<file path="config.mk">
export PLATFORM = asap7
export DESIGN_NAME = wishbone_arbiter
export DESIGN_NICKNAME = d
export VERILOG_FILES = /design/src/rtl/wishbone_arbiter.sv
export SDC_FILE = /design/constraint.sdc
export NUM_CORES = 1
export LEC_CHECK = 0
export BUFFER_PORTS_ARGS = -buffer_cell BUFx3_ASAP7_75t_R
export CORE_AREA = 1 1 7.9 14.8
export CORNER = TC
export DETAILED_ROUTE_END_ITERATION = 6
export DIE_AREA = 0 0 8.9 15.8
export PLACE_DENSITY = 0.78
export SKIP_LAST_GASP = 1
export SLEW_MARGIN = 5
export SYNTH_ARGS = -nofsm -noshare
export SYNTH_HDL_FRONTEND = slang
export SYNTH_SLANG_ARGS = --single-unit
</file>
<file path="constraint.sdc">
# times in ps, capacitances in fF
create_clock -name clock -period 212 [get_ports clock]
set_input_delay 21.2 -clock clock [delete_from_list [all_inputs] [get_ports clock]]
set_output_delay 21.2 -clock clock [all_outputs]
set_load 2 [all_outputs]
</file>
<file path="src/rtl/wishbone_arbiter.sv">
// Two-master, one-slave Wishbone classic arbiter.
// Round-robin arbitration with the grant held for the whole CYC. A bus watchdog
// converts a slave that never acks into a one-cycle error pulse to the owner.
module wishbone_arbiter #(
  parameter int DATA_SIZE = 32,
  parameter int ADDR_SIZE = 32,
  parameter int TIMEOUT   = 255
) (
  input  logic                   clock,
  input  logic                   reset,

  input  logic                   m0_CYC_I,
  input  logic                   m0_STB_I,
  input  logic                   m0_WE_I,
  input  logic [DATA_SIZE/8-1:0] m0_SEL_I,
  input  logic [ADDR_SIZE-1:0]   m0_ADR_I,
  input  logic [DATA_SIZE-1:0]   m0_DAT_I,
  output logic [DATA_SIZE-1:0]   m0_DAT_O,
  output logic                   m0_ACK_O,
  output logic                   m0_ERR_O,

  input  logic                   m1_CYC_I,
  input  logic                   m1_STB_I,
  input  logic                   m1_WE_I,
  input  logic [DATA_SIZE/8-1:0] m1_SEL_I,
  input  logic [ADDR_SIZE-1:0]   m1_ADR_I,
  input  logic [DATA_SIZE-1:0]   m1_DAT_I,
  output logic [DATA_SIZE-1:0]   m1_DAT_O,
  output logic                   m1_ACK_O,
  output logic                   m1_ERR_O,

  output logic                   s_CYC_O,
  output logic                   s_STB_O,
  output logic                   s_WE_O,
  output logic [DATA_SIZE/8-1:0] s_SEL_O,
  output logic [ADDR_SIZE-1:0]   s_ADR_O,
  output logic [DATA_SIZE-1:0]   s_DAT_O,
  input  logic [DATA_SIZE-1:0]   s_DAT_I,
  input  logic                   s_ACK_I,

  output logic [1:0]             grant
);

  localparam int SEL_SIZE = DATA_SIZE / 8;
  // Timer holds values up to TIMEOUT; at least one bit so the vector is legal.
  localparam int TW = (TIMEOUT < 2) ? 1 : $clog2(TIMEOUT + 1);
  localparam logic [TW-1:0] LIMIT = (TIMEOUT > 0) ? TW'(TIMEOUT - 1) : '0;
  localparam logic [TW-1:0] TMAX  = TW'(TIMEOUT);

  typedef enum logic [1:0] {
    IDLE = 2'd0,
    GNT0 = 2'd1,
    GNT1 = 2'd2,
    ERRW = 2'd3
  } state_t;

  state_t          state, state_next;
  logic            last, last_next;
  logic [TW-1:0]   timer, timer_next;

  logic                 in_gnt;
  logic                 own_cyc;
  logic                 own_stb;
  logic                 own_we;
  logic [SEL_SIZE-1:0]  own_sel;
  logic [ADDR_SIZE-1:0] own_adr;
  logic [DATA_SIZE-1:0] own_dat;
  logic                 last_cyc;
  logic                 stalled;
  logic                 expire;

  // Read data is broadcast; only the owner's ACK qualifies it.
  assign m0_DAT_O = s_DAT_I;
  assign m1_DAT_O = s_DAT_I;

  // Select the owning master's request signals; GNT1 picks master 1.
  always_comb begin
    in_gnt  = (state == GNT0) || (state == GNT1);
    own_cyc = m0_CYC_I;
    own_stb = m0_STB_I;
    own_we  = m0_WE_I;
    own_sel = m0_SEL_I;
    own_adr = m0_ADR_I;
    own_dat = m0_DAT_I;
    if (state == GNT1) begin
      own_cyc = m1_CYC_I;
      own_stb = m1_STB_I;
      own_we  = m1_WE_I;
      own_sel = m1_SEL_I;
      own_adr = m1_ADR_I;
      own_dat = m1_DAT_I;
    end
    last_cyc = last ? m1_CYC_I : m0_CYC_I;
    stalled  = in_gnt && own_cyc && own_stb && !s_ACK_I;
    expire   = (TIMEOUT > 0) && stalled && (timer == LIMIT);
  end

  // State, round-robin pointer and watchdog timer registers.
  always_ff @(posedge clock or negedge reset) begin
    if (!reset) begin
      state <= IDLE;
      last  <= 1'b1;
      timer <= '0;
    end else begin
      state <= state_next;
      last  <= last_next;
      timer <= timer_next;
    end
  end

  // Next-state logic: arbitrate in IDLE, hold while CYC, park in ERRW after a timeout.
  always_comb begin
    state_next = state;
    last_next  = last;
    case (state)
      IDLE: begin
        if (m0_CYC_I && m1_CYC_I) begin
          state_next = last ? GNT0 : GNT1;
        end else if (m0_CYC_I) begin
          state_next = GNT0;
        end else if (m1_CYC_I) begin
          state_next = GNT1;
        end
      end
      GNT0, GNT1: begin
        if (!own_cyc) begin
          state_next = IDLE;
        end else if (expire) begin
          state_next = ERRW;
        end
      end
      ERRW: begin
        if (!last_cyc) begin
          state_next = IDLE;
        end
      end
      default: state_next = IDLE;
    endcase
    if (state == IDLE && state_next == GNT0) begin
      last_next = 1'b0;
    end else if (state == IDLE && state_next == GNT1) begin
      last_next = 1'b1;
    end
  end

  // Watchdog counts stalled strobe cycles; any ack, idle strobe or expiry clears it.
  always_comb begin
    timer_next = '0;
    if ((TIMEOUT > 0) && stalled && !expire) begin
      timer_next = (timer == TMAX) ? timer : timer + TW'(1);
    end
  end

  // Slave-side mux and master responses, all gated by the current state.
  always_comb begin
    s_CYC_O  = 1'b0;
    s_STB_O  = 1'b0;
    s_WE_O   = 1'b0;
    s_SEL_O  = '0;
    s_ADR_O  = '0;
    s_DAT_O  = '0;
    m0_ACK_O = 1'b0;
    m1_ACK_O = 1'b0;
    m0_ERR_O = 1'b0;
    m1_ERR_O = 1'b0;
    grant    = 2'b00;
    case (state)
      GNT0, GNT1: begin
        s_CYC_O = own_cyc && !expire;
        s_STB_O = own_stb && !expire;
        s_WE_O  = own_we;
        s_SEL_O = own_sel;
        s_ADR_O = own_adr;
        s_DAT_O = own_dat;
        if (state == GNT0) begin
          grant    = 2'b01;
          m0_ACK_O = s_ACK_I;
          m0_ERR_O = expire;
        end else begin
          grant    = 2'b10;
          m1_ACK_O = s_ACK_I;
          m1_ERR_O = expire;
        end
      end
      ERRW: begin
        grant = last ? 2'b10 : 2'b01;
      end
      default: begin
        grant = 2'b00;
      end
    endcase
  end

endmodule

</file>
* Word level (Yosys, flattened, before mapping)
Index checks and enable logic that the tools add are counted.
** Word-level totals
- Output and inout port bits :: 141
- Flip-flop bits (word level) :: 11
- Input bits :: 177
** Operators by class
- Reductions and logical operators :: 16
- Add/sub/neg operators :: 1
- Multiplexer cells :: 36
- Equality and inequality tests :: 8
** Operators with widths (count)
- 32-bit two-way mux :: 4
- 2-bit two-way mux :: 9
- 1-bit two-way mux :: 17
- 8-bit == test, second input constant :: 2
- 8-bit two-way mux :: 2
- 1-bit logical AND :: 10
- 8-bit by 1-bit adder with 8-bit output, second input constant :: 1
- 4-bit two-way mux :: 2
- 2-bit == test, second input constant :: 3
- 2-bit case mux with 3 select lines :: 1
- 2-bit by 1-bit == test with 1-bit output, second input constant :: 2
- 2-bit case mux with 2 select lines :: 1
- 1-bit zero test :: 2
- 2-bit zero test :: 1
- 2-bit != test, second input constant :: 1
- 2-bit nonzero test :: 1
- 2-bit OR reduction :: 1
- 1-bit logical OR :: 1

* Longest topological paths before layout
Gate-level depths: netlist (run 1).
- Depth in word-level cells :: 13
- Mapped depth :: 6
- Depth with buffers taken out :: 5

* Worst setup path after synthesis (run 1)
OpenSTA, ideal clock, no wires.
- Path type :: flip-flop to flip-flop
- Start point :: reg timer[0]
- End point :: reg timer[6]
- Path slack :: -30.1 ps
- Data arrival time :: 223.2 ps
- Required time :: 193.1 ps
- Clock period less this slack :: 242.1 ps
- Setup time :: 18.9 ps
- Cell stages (with the launch flop) :: 7
- Cell sequence :: DFFASRHQNx1 > BUFx6f > OR4x1 > OR3x1 > INVx1 > AND3x1 > OA21x2
** On the way
- Longest elaborated chain between the ends :: 5
** Ends and longest elaborated chain
- start: declaration :: line 59 : logic [TW-1:0] timer, timer_next;
- start signal: assignment :: line 107 : timer <= timer_next;
- branches (longest 5 deep; another with 8-bit by 1-bit adder with 8-bit output)
Several ways; the timed one is not identified. The select of a mux whose other input is x is not followed.
A chain may end at the register's enable or synchronous reset.

* Worst setup path in the final report (run 1)
- Start point :: reg state[0]
- End point :: out s_ADR_O[21]
** On the way
- Longest elaborated chain between the ends :: 3
** Ends and longest elaborated chain
- start: declaration :: line 57 : state_t state, state_next;
- start signal: assignment :: line 105 : state <= state_next;
- 2-bit == test / 2-bit by 1-bit == test with 1-bit output (equally long branches) :: line 85, 167
- 32-bit two-way mux / 2-bit OR reduction (equally long branches) :: line 85, 167
- 32-bit two-way mux (*) :: line 167 : case (state)
- end: declaration :: line 36 : output logic [ADDR_SIZE-1:0] s_ADR_O,
Every way passes the cells marked *; elsewhere a longest branch is shown, timed or not.

==> results.json, run 1 <==
{
  "outcome": "finished, violations left",
  "drc": 0,
  "drtIter0Drc": 23,
  "hold_path.class": "primary input to register",
  "clkTransAtPathRegs_ps": 16,
  "endpoint_kind": "output pin",
  "io_buffers": 221,
  "timing.setup.tns_ps": -6244,
  "yosysMostFrequentCell": "BUFx2",
  "start_util": 0.283,
  "start_kind": "register",
  "synth_top_area_frac": 0.360,
  "die_area_um2": 141,
  "cp_slowest_stage_delay_ps": 61,
  "crit_fanout": 65,
  "yosysWarnings": 1,
  "fp.dieH_um": 15.8,
  "postRouteAntennaNets": 0,
  "yosys-top-cells-area": "AO22x1, BUFx2, DFFASRHQNx1",
  "cts_buffers": 3,
  "post-dp-hpwl_um": 972,
  "coreArea_um2": 92.6,
  "period_share": 1.40,
  "synth_ff_type": "DFFASRHQNx1",
  "relSlewSlack": 0.795,
  "syn_avg_cell_area_um2": 0.112,
  "fin_ws_ps": -85.3,
  "grt_usage": 0.0940,
  "die_x_um": 8.90,
  "ys_ff_latch": 11,
  "grt-ovfl-total": 0,
  "num_vias": 3253,
  "violations": "setup timing",
  "grt_pass1_vias": 3208,
  "routed_wl_um": 1180,
  "powerDensity_mw_per_mm2": 21600,
  "drv_cap": 0,
  "arrival_ps": 276,
  "synthXorXnorAreaFrac": 0.00611,
  "synth-seq-area-share": 0.159,
  "clk_latency_ps": 48,
  "yosys.area_share.simple": 0.134,
  "synthAdderAreaFrac": 0,
  "crit_chain": "BUFx6f -> BUFx6f -> AND2x4 -> BUFx10 -> AO22x2 -> BUFx3",
  "synth_top_area_cell": "AO22x1",
  "peakVddDrop_mv": 4.19,
  "synth_compound_area_frac": 0.450,
  "synth_comb_area_leader": "compound AO/OA/AOI/OAI gates",
  "post-route-min-period_ps": 297,
  "cellLeakagePower_nw": 53.9,
  "worst_slew_pin_slew_ps": 65.6,
  "synthToLayoutAreaGrowth_pct": 93.4,
  "worstSetupPathType": "register to output pin",
  "cp.required_ps": 191,
  "cts_sinks": 11,
  "clock_path_buffers": 2,
  "synth_area_um2": 26.2,
  "fmax_ghz": 3.36,
  "finalMaxSlewViolations": 0,
  "ys_async_sr_fraction": 1.00,
  "place_congestion": 0.597,
  "hold_viol": 0,
  "drtPass1Iterations": 3,
  "r2r_cells": 6,
  "cts_tree": "built",
  "cp_num_buf_inv": 4,
  "dp_slack_ps": -48.6,
  "viasPerCell": 6.09,
  "fillers": 479,
  "finalNetCount": 612,
  "whs_path_depth": 2,
  "slowest_stage": "DFFASRHQNx1",
  "cts-root-buf": "BUFx4",
  "htreeDepth": 1,
  "fin_skew_ps": 1.65,
  "ys_types": 29,
  "yosys-top-cells-count": "BUFx2, AO22x1, DFFASRHQNx1",
  "grt_pass1_wl_um": 1640,
  "grt_max_degree": 66,
  "antennaDiodeCount": 0,
  "num_io_pins": 318,
  "cp.depth": 6,
  "synthCells": 234,
  "setup_viol": 87,
  "row_count": 50,
  "cp_common_cell": "BUFx6f",
  "cp_top_family": "buffers and inverters",
  "rsz0062_at_grt": "true",
  "wire_per_inst_um": 2.20,
  "layout-drive-gt1-share": 0.797,
  "power_w": 0.00110
}
[through the flow]
stage          cells   util  area (um2)  hold slack, ps
2_1_floorplan    244      -        26.8           -5.47
3_3_place_gp     510  0.490        45.4            21.2
3_5_place_dp     510  0.490        45.4            21.1
4_1_cts          530  0.530        49.0            1.25
5_1_grt          534  0.548        50.7            1.80
6_report         534  0.548        50.7            2.09
[final cells by class]
cell class              instances  area (um2)  area share
clock buffers                   4       0.379     0.00747
flip-flops and latches         11        4.17      0.0822
inverters                       9       0.467     0.00920
repair buffers                267        25.7       0.506
tie cells                      11       0.481     0.00948
multi-input cells             132        16.7       0.328
well taps                     100        2.92      0.0575
[power breakdown]
group | internal, W | switching (W)
Clock | 0.0000300 | 0.0000222
Combinational | 0.000583 | 0.000396
Sequential | 0.0000526 | 0.0000117
[routing by layer]
layer,track usage,up-vias,routed length (um)
M1,-,1198,-
M2,0.157,1571,333
M3,0.190,297,518
M4,0.0505,173,184
M5,0.0637,14,136
M6,0.00189,0,1
M7,0,-,0
[worst paths after layout]
check,from,to,slack [ps]
worst min register to register,timer[7]$_DFFE_PN0P_,timer[7]$_DFFE_PN0P_,85
max in group asynchronous,reset,last$_DFFE_PN1P_,174
worst max register to register,state[1]$_DFF_PN0_,state[1]$_DFF_PN0_,-44
worst min-delay path,m1_CYC_I,state[1]$_DFF_PN0_,2
worst max-delay path,state[0]$_DFF_PN0_,s_ADR_O[21],-85
min in group asynchronous,reset,timer[3]$_DFFE_PN0P_,2
[sequential cells by signal (all words and copies together) (netlist names)]
signal and cells:
last 1, timer 8, state 2
[kinds of logic (layout without fill, tap and decap cells)]
kind of cell    Yosys count  count (layout)
xor+xnor                  1               1
other cells               1              11
buf+inv                  90             280
flops                    11              11
simple gates             38              38
compound gates           93              93
[cell usage in the layout (no fill, tap or decap), drive strengths merged, types with 5 or more instances in the layout]
master,netlist,final
AO22,72,72
AND3,5,5
TIEHI,1,11
OAI21,5,5
NOR2,5,5
INV,9,9
BUF,81,271
NAND2,7,7
DFFASRHQN,11,11
AND2,7,7
[timing repair]
item	4_1_cts	5_1_grt
pin swaps	9	34
hold buffers	3	0
endpoints found under the hold margin	12	0
setup buffers	10	4
gates resized for setup	44	50
cloned	3	1
setup endpoints to repair	87	87
Note: power is estimated with default switching activity, not from simulation.
==> run 2: changes to the inputs <==
Settings changed: GPL_TIMING_DRIVEN from default to 0.
==> results.json, run 2 (synthesized netlist as in run 1, its figures left out) <==
{
  "fillers": 536,
  "final_common_cell": "BUFx3",
  "largest_register_ffs": 8,
  "final_core_util": 0.645,
  "rsz0062_at_grt": "true",
  "post-route-min-period_ps": 295,
  "fp.dieH_um": 15.8,
  "cts-root-buf": "BUFx4",
  "clk_latency_ps": 48,
  "cellLeakagePower_nw": 61.0,
  "violations": "setup timing",
  "powerDensity_mw_per_mm2": 18000,
  "cp_num_buf_inv": 5,
  "grt_max_degree": 12,
  "grt_pass1_wl_um": 2020,
  "finalNetCount": 741,
  "place_inst": 629,
  "final_cell_area_um2": 59.7,
  "synthToLayoutAreaGrowth_pct": 128,
  "postRouteAntennaNets": 0,
  "crit_fanout": 12,
  "num_vias": 3831,
  "die_area_um2": 141,
  "cp_common_cell": "BUFx6f",
  "hold_viol": 0,
  "cts_tree": "built",
  "layout-drive-gt1-share": 0.755,
  "fin_ws_ps": -83.4,
  "drv_cap": 0,
  "viasPerCell": 5.78,
  "endpoint_kind": "output pin",
  "cp_top_family": "buffers and inverters",
  "crit_chain": "BUFx6f -> INVx4 -> AND2x4 -> BUFx6f -> BUFx6f -> AO22x1 -> BUFx3",
  "instances_no_fill": 663,
  "cts_sinks": 11,
  "htreeDepth": 1,
  "routed_wl_um": 1400,
  "finalMaxSlewViolations": 0,
  "setup_viol": 87,
  "clock_path_buffers": 2,
  "wire_per_inst_um": 2.12,
  "coreArea_um2": 92.6,
  "arrival_ps": 274,
  "drtPass1Iterations": 4,
  "row_count": 50,
  "num_io_pins": 318,
  "multiInputGateArea_um2": 15.9,
  "start_util": 0.283,
  "hold_path.class": "primary input to async pin",
  "clkTransAtPathRegs_ps": 16,
  "busiest_layer": "M3",
  "final_cell_mix": "BUFx3, AO22x1, BUFx2, BUFx6f",
  "cts_buffers": 3,
  "placed_area_um2": 54.6,
  "io_buffers": 285,
  "top_register": "timer",
  "grt_pass1_vias": 4017,
  "cp_slowest_stage_delay_ps": 59,
  "use_m4": 0.0764,
  "outcome": "finished, violations left",
  "fmax_ghz": 3.39,
  "register_area_um2": 4.17,
  "fin_skew_ps": 1.78,
  "m2_usage": 0.188,
  "slowest_stage": "DFFASRHQNx1",
  "grt-ovfl-total": 0,
  "power_w": 0.00108,
  "largest_registers": "timer x8, state x2, last x1",
  "whs_ps": 2.10,
  "die_x_um": 8.90,
  "drtIter0Drc": 23,
  "place_congestion": 0.621,
  "grt_usage": 0.114,
  "grt_use_m3": 0.240,
  "reg2reg_slack_ps": -46,
  "worstSetupPathType": "register to output pin",
  "start_kind": "register",
  "antennaDiodeCount": 0,
  "period_share": 1.39,
  "worst_slew_pin_slew_ps": 66.1,
  "drc": 0,
  "post-dp-hpwl_um": 1230,
  "peakVddDrop_mv": 3.89,
  "relSlewSlack": 0.793,
  "cp.required_ps": 191
}
==> run 2: cell type report <==
cell class,count,share of cell area
well taps,100,0.0488
clock buffers,4,0.00634
repair buffers,315,0.473
tie cells,11,0.00805
multi-input cells,132,0.266
inverters,9,0.00830
plain buffers,81,0.120
flip-flops and latches,11,0.0698
==> run 2: worst paths after layout <==
| check | cells after the start | end | start |
|---|---|---|---|
| min reg2reg | 2 | timer[3]$_DFFE_PN0P_ | timer[3]$_DFFE_PN0P_ |
| max in group asynchronous | 3 | last$_DFFE_PN1P_ | reset |
| min in group clock | 3 | state[1]$_DFF_PN0_ | m0_CYC_I |
| max reg2reg | 7 | timer[2]$_DFFE_PN0P_ | state[0]$_DFF_PN0_ |
| max | 7 | s_WE_O | state[1]$_DFF_PN0_ |
| min | 3 | timer[1]$_DFFE_PN0P_ | reset |
==> run 2: power breakdown <==
group / switching (W) / internal (W)
clock: 0.0000210 / 0.0000300
combinational: 0.000405 / 0.000558
sequential: 0.00000947 / 0.0000526
total: 0.000436 / 0.000641
==> run 2: timing repair <==
item,CTS,global route
endpoints found under the hold margin,12,0
hold buffers,3,0
endpoints found under the setup margin,87,87
gates cloned,1,4
pin swaps,13,5
setup buffers,22,1
gates resized for setup,45,20
==> run 2: routing by layer <==
metal | part of all wire | routed length, um
M6 | 0 | 0
M2 | 0.28 | 387
M3 | 0.45 | 631
M4 | 0.19 | 262
M5 | 0.087 | 122
M7 | 0 | 0
==> run 2: through the flow <==
step,worst slack (ps),setup TNS [ps]
2_1_floorplan,-30.1,-208
3_5_place_dp,-52.5,-2252
3_3_place_gp,-51.7,-2162
6_report,-83.4,-6125
5_1_grt,-90.8,-6615
4_1_cts,-81.1,-5767
==> run 2: worst register-to-register path, delay by kind of cell, from the launching register on <==
kind	cells	stage delay (ps)
compound gates	2	48
buf+inv	3	66
flops	1	61
simple gates	2	65
==> run 3: changes to the inputs <==
Settings changed: ABC_AREA from default to 1, CORE_AREA 1 1 7.9 14.8 to 1 1 8 15, DIE_AREA 0 0 8.9 15.8 to 0 0 9 16.
==> results.json, run 3 <==
{
  "grt_pass1_vias": 3870,
  "clock_path_buffers": 2,
  "cellLeakagePower_nw": 57.6,
  "drtPass1Iterations": 2,
  "register_area_um2": 4.17,
  "drv_cap": 0,
  "cp_top_family": "simple AND/OR/NAND/NOR gates",
  "synthToLayoutAreaGrowth_pct": 116,
  "ys_ff_latch": 11,
  "cp.required_ps": 191,
  "m2_usage": 0.180,
  "clkTransAtPathRegs_ps": 16,
  "fp.dieH_um": 16,
  "final_core_util": 0.629,
  "whs_ps": 2.38,
  "slowest_stage": "DFFASRHQNx1",
  "grt_pass1_wl_um": 2080,
  "num_vias": 3832,
  "post-dp-hpwl_um": 1290,
  "ys_async_sr_fraction": 1.00,
  "fin_skew_ps": 1.55,
  "cp_slowest_stage_delay_ps": 60,
  "place_inst": 637,
  "crit_chain": "BUFx6f -> INVx6 -> NAND2x2 -> NAND2x1 -> OAI21x1 -> NAND3x2 -> AND2x4 -> BUFx3",
  "cts_buffers": 3,
  "grt_max_degree": 12,
  "cp_num_buf_inv": 3,
  "hold_viol": 0,
  "cp.depth": 8,
  "io_buffers": 285,
  "power_w": 0.00117,
  "multiInputGateArea_um2": 17.7,
  "worst_slew_pin_slew_ps": 57.7,
  "endpoint_kind": "output pin",
  "final_cell_mix": "BUFx3, BUFx2, AO22x1",
  "largest_registers": "timer x8, state x2, last x1",
  "num_io_pins": 318,
  "powerDensity_mw_per_mm2": 19400,
  "violations": "setup timing",
  "post-route-min-period_ps": 292,
  "finalMaxSlewViolations": 0,
  "synth_compound_area_frac": 0.406,
  "start_util": 0.292,
  "synth_top_area_frac": 0.328,
  "die_x_um": 9,
  "yosys.area_share.simple": 0.177,
  "start_kind": "register",
  "place_congestion": 0.618,
  "cts-root-buf": "BUFx4",
  "synth_top_area_cell": "AO22x1",
  "die_area_um2": 144,
  "viasPerCell": 5.73,
  "rsz0062_at_grt": "true",
  "busiest_layer": "M3",
  "synth-seq-area-share": 0.149,
  "final_common_cell": "BUFx3",
  "ys_types": 25,
  "hold_path.class": "primary input to async pin",
  "yosysMostFrequentCell": "BUFx2",
  "timing.setup.tns_ps": -5849,
  "synthAdderAreaFrac": 0,
  "grt_usage": 0.115,
  "drc": 0,
  "largest_register_ffs": 8,
  "worstSetupPathType": "register to output pin",
  "r2r_cells": 9,
  "synth_comb_area_leader": "compound AO/OA/AOI/OAI gates",
  "antennaDiodeCount": 0,
  "fin_ws_ps": -80.2,
  "grt-ovfl-total": 0,
  "fmax_ghz": 3.42,
  "row_count": 51,
  "wire_per_inst_um": 2.15,
  "synthXorXnorAreaFrac": 0.0344,
  "clk_latency_ps": 48,
  "cts_sinks": 11,
  "postRouteAntennaNets": 0,
  "synthCells": 240,
  "finalNetCount": 745,
  "synth_ff_type": "DFFASRHQNx1",
  "period_share": 1.38,
  "instances_no_fill": 669,
  "crit_fanout": 5,
  "yosys-top-cells-area": "AO22x1, BUFx2, DFFASRHQNx1",
  "layout-drive-gt1-share": 0.744,
  "htreeDepth": 1,
  "top_register": "timer",
  "yosysWarnings": 1,
  "outcome": "finished, violations left",
  "yosys-top-cells-count": "BUFx2, AO22x1",
  "cts_tree": "built",
  "drtIter0Drc": 16,
  "syn_avg_cell_area_um2": 0.117,
  "routed_wl_um": 1440,
  "setup_viol": 87,
  "fillers": 532,
  "synth_area_um2": 28.0,
  "grt_use_m3": 0.241,
  "arrival_ps": 271,
  "relSlewSlack": 0.820,
  "coreArea_um2": 95.9,
  "peakVddDrop_mv": 4.96,
  "use_m4": 0.0910
}
## run 3: logic make-up (layout without fill, tap and decap cells)
group	Yosys count	count (layout)
xor gates and xnor gates	6	6
DFF	11	11
buffers and inverters	92	409
AOI/OAI and AO/OA	89	89
other	1	11
and+or+nand+nor	41	41
## run 3: worst reg2reg max path, delay by kind of cell, from the launching register on
| family | cells | stage delay (ps) |
|---|---|---|
| buf+inv | 4 | 87 |
| simple gates | 3 | 68 |
| flops | 1 | 60 |
| compound gates | 2 | 40 |
## run 3: worst paths after layout
check	from	endpoint	slack, ps
setup / recovery	state[1]$_DFF_PN0_	s_STB_O	-80
hold / removal	reset	timer[2]$_DFFE_PN0P_	2
setup reg to reg	state[1]$_DFF_PN0_	timer[0]$_DFFE_PN0P_	-49
hold reg to reg	timer[0]$_DFFE_PN0P_	timer[0]$_DFFE_PN0P_	71
max in group asynchronous	reset	last$_DFFE_PN1P_	175
min in group clock	m1_CYC_I	last$_DFFE_PN1P_	15
## run 3: power by group
part / total (W) / switching, W / internal (W) / leakage [nW]
Sequential: 0.0000640 / 0.00000887 / 0.0000551 / 1.64
Combinational: 0.00104 / 0.000475 / 0.000561 / 55.3
Clock: 0.0000676 / 0.0000225 / 0.0000451 / 0.665
Total: 0.00117 / 0.000507 / 0.000661 / 57.6
## run 3: final cells by class
class | instances | area share
Clock buffer | 4 | 0.00846
Tap cell | 102 | 0.0493
Inverter | 13 | 0.0126
Timing Repair Buffer | 313 | 0.458
Tie cell | 11 | 0.00797
Buffer | 79 | 0.101
Sequential cell | 11 | 0.0691
Multi-Input combinational cell | 136 | 0.293
## run 3: routing by layer
metal  vias to the layer above  wire length [um]  part of all wire
M1                        1441                 -                 -
M2                        1834               353              0.25
M3                         431               659              0.46
M4                         126               312              0.22
M5                           0               114             0.079
M6                           0                 0                 0
M7                           -                 0                 0
## run 3: metrics by stage
stage / instance area [um2] / worst slack [ps]
6_report: 60.3 / -80.2
5_1_grt: 60.3 / -88.0
4_1_cts: 59.8 / -78.2
3_5_place_dp: 56.4 / -80.3
3_3_place_gp: 56.4 / -80.9
2_1_floorplan: 28.5 / -46.9
## run 3: timing repair
action                                  in CTS  in global routing
pin swaps                                    7                  6
resized for setup                           22                  7
endpoints found under the hold margin       11                  0
setup buffers                               23                  6
hold buffers                                 2                  0
endpoints found under the setup margin      87                 87
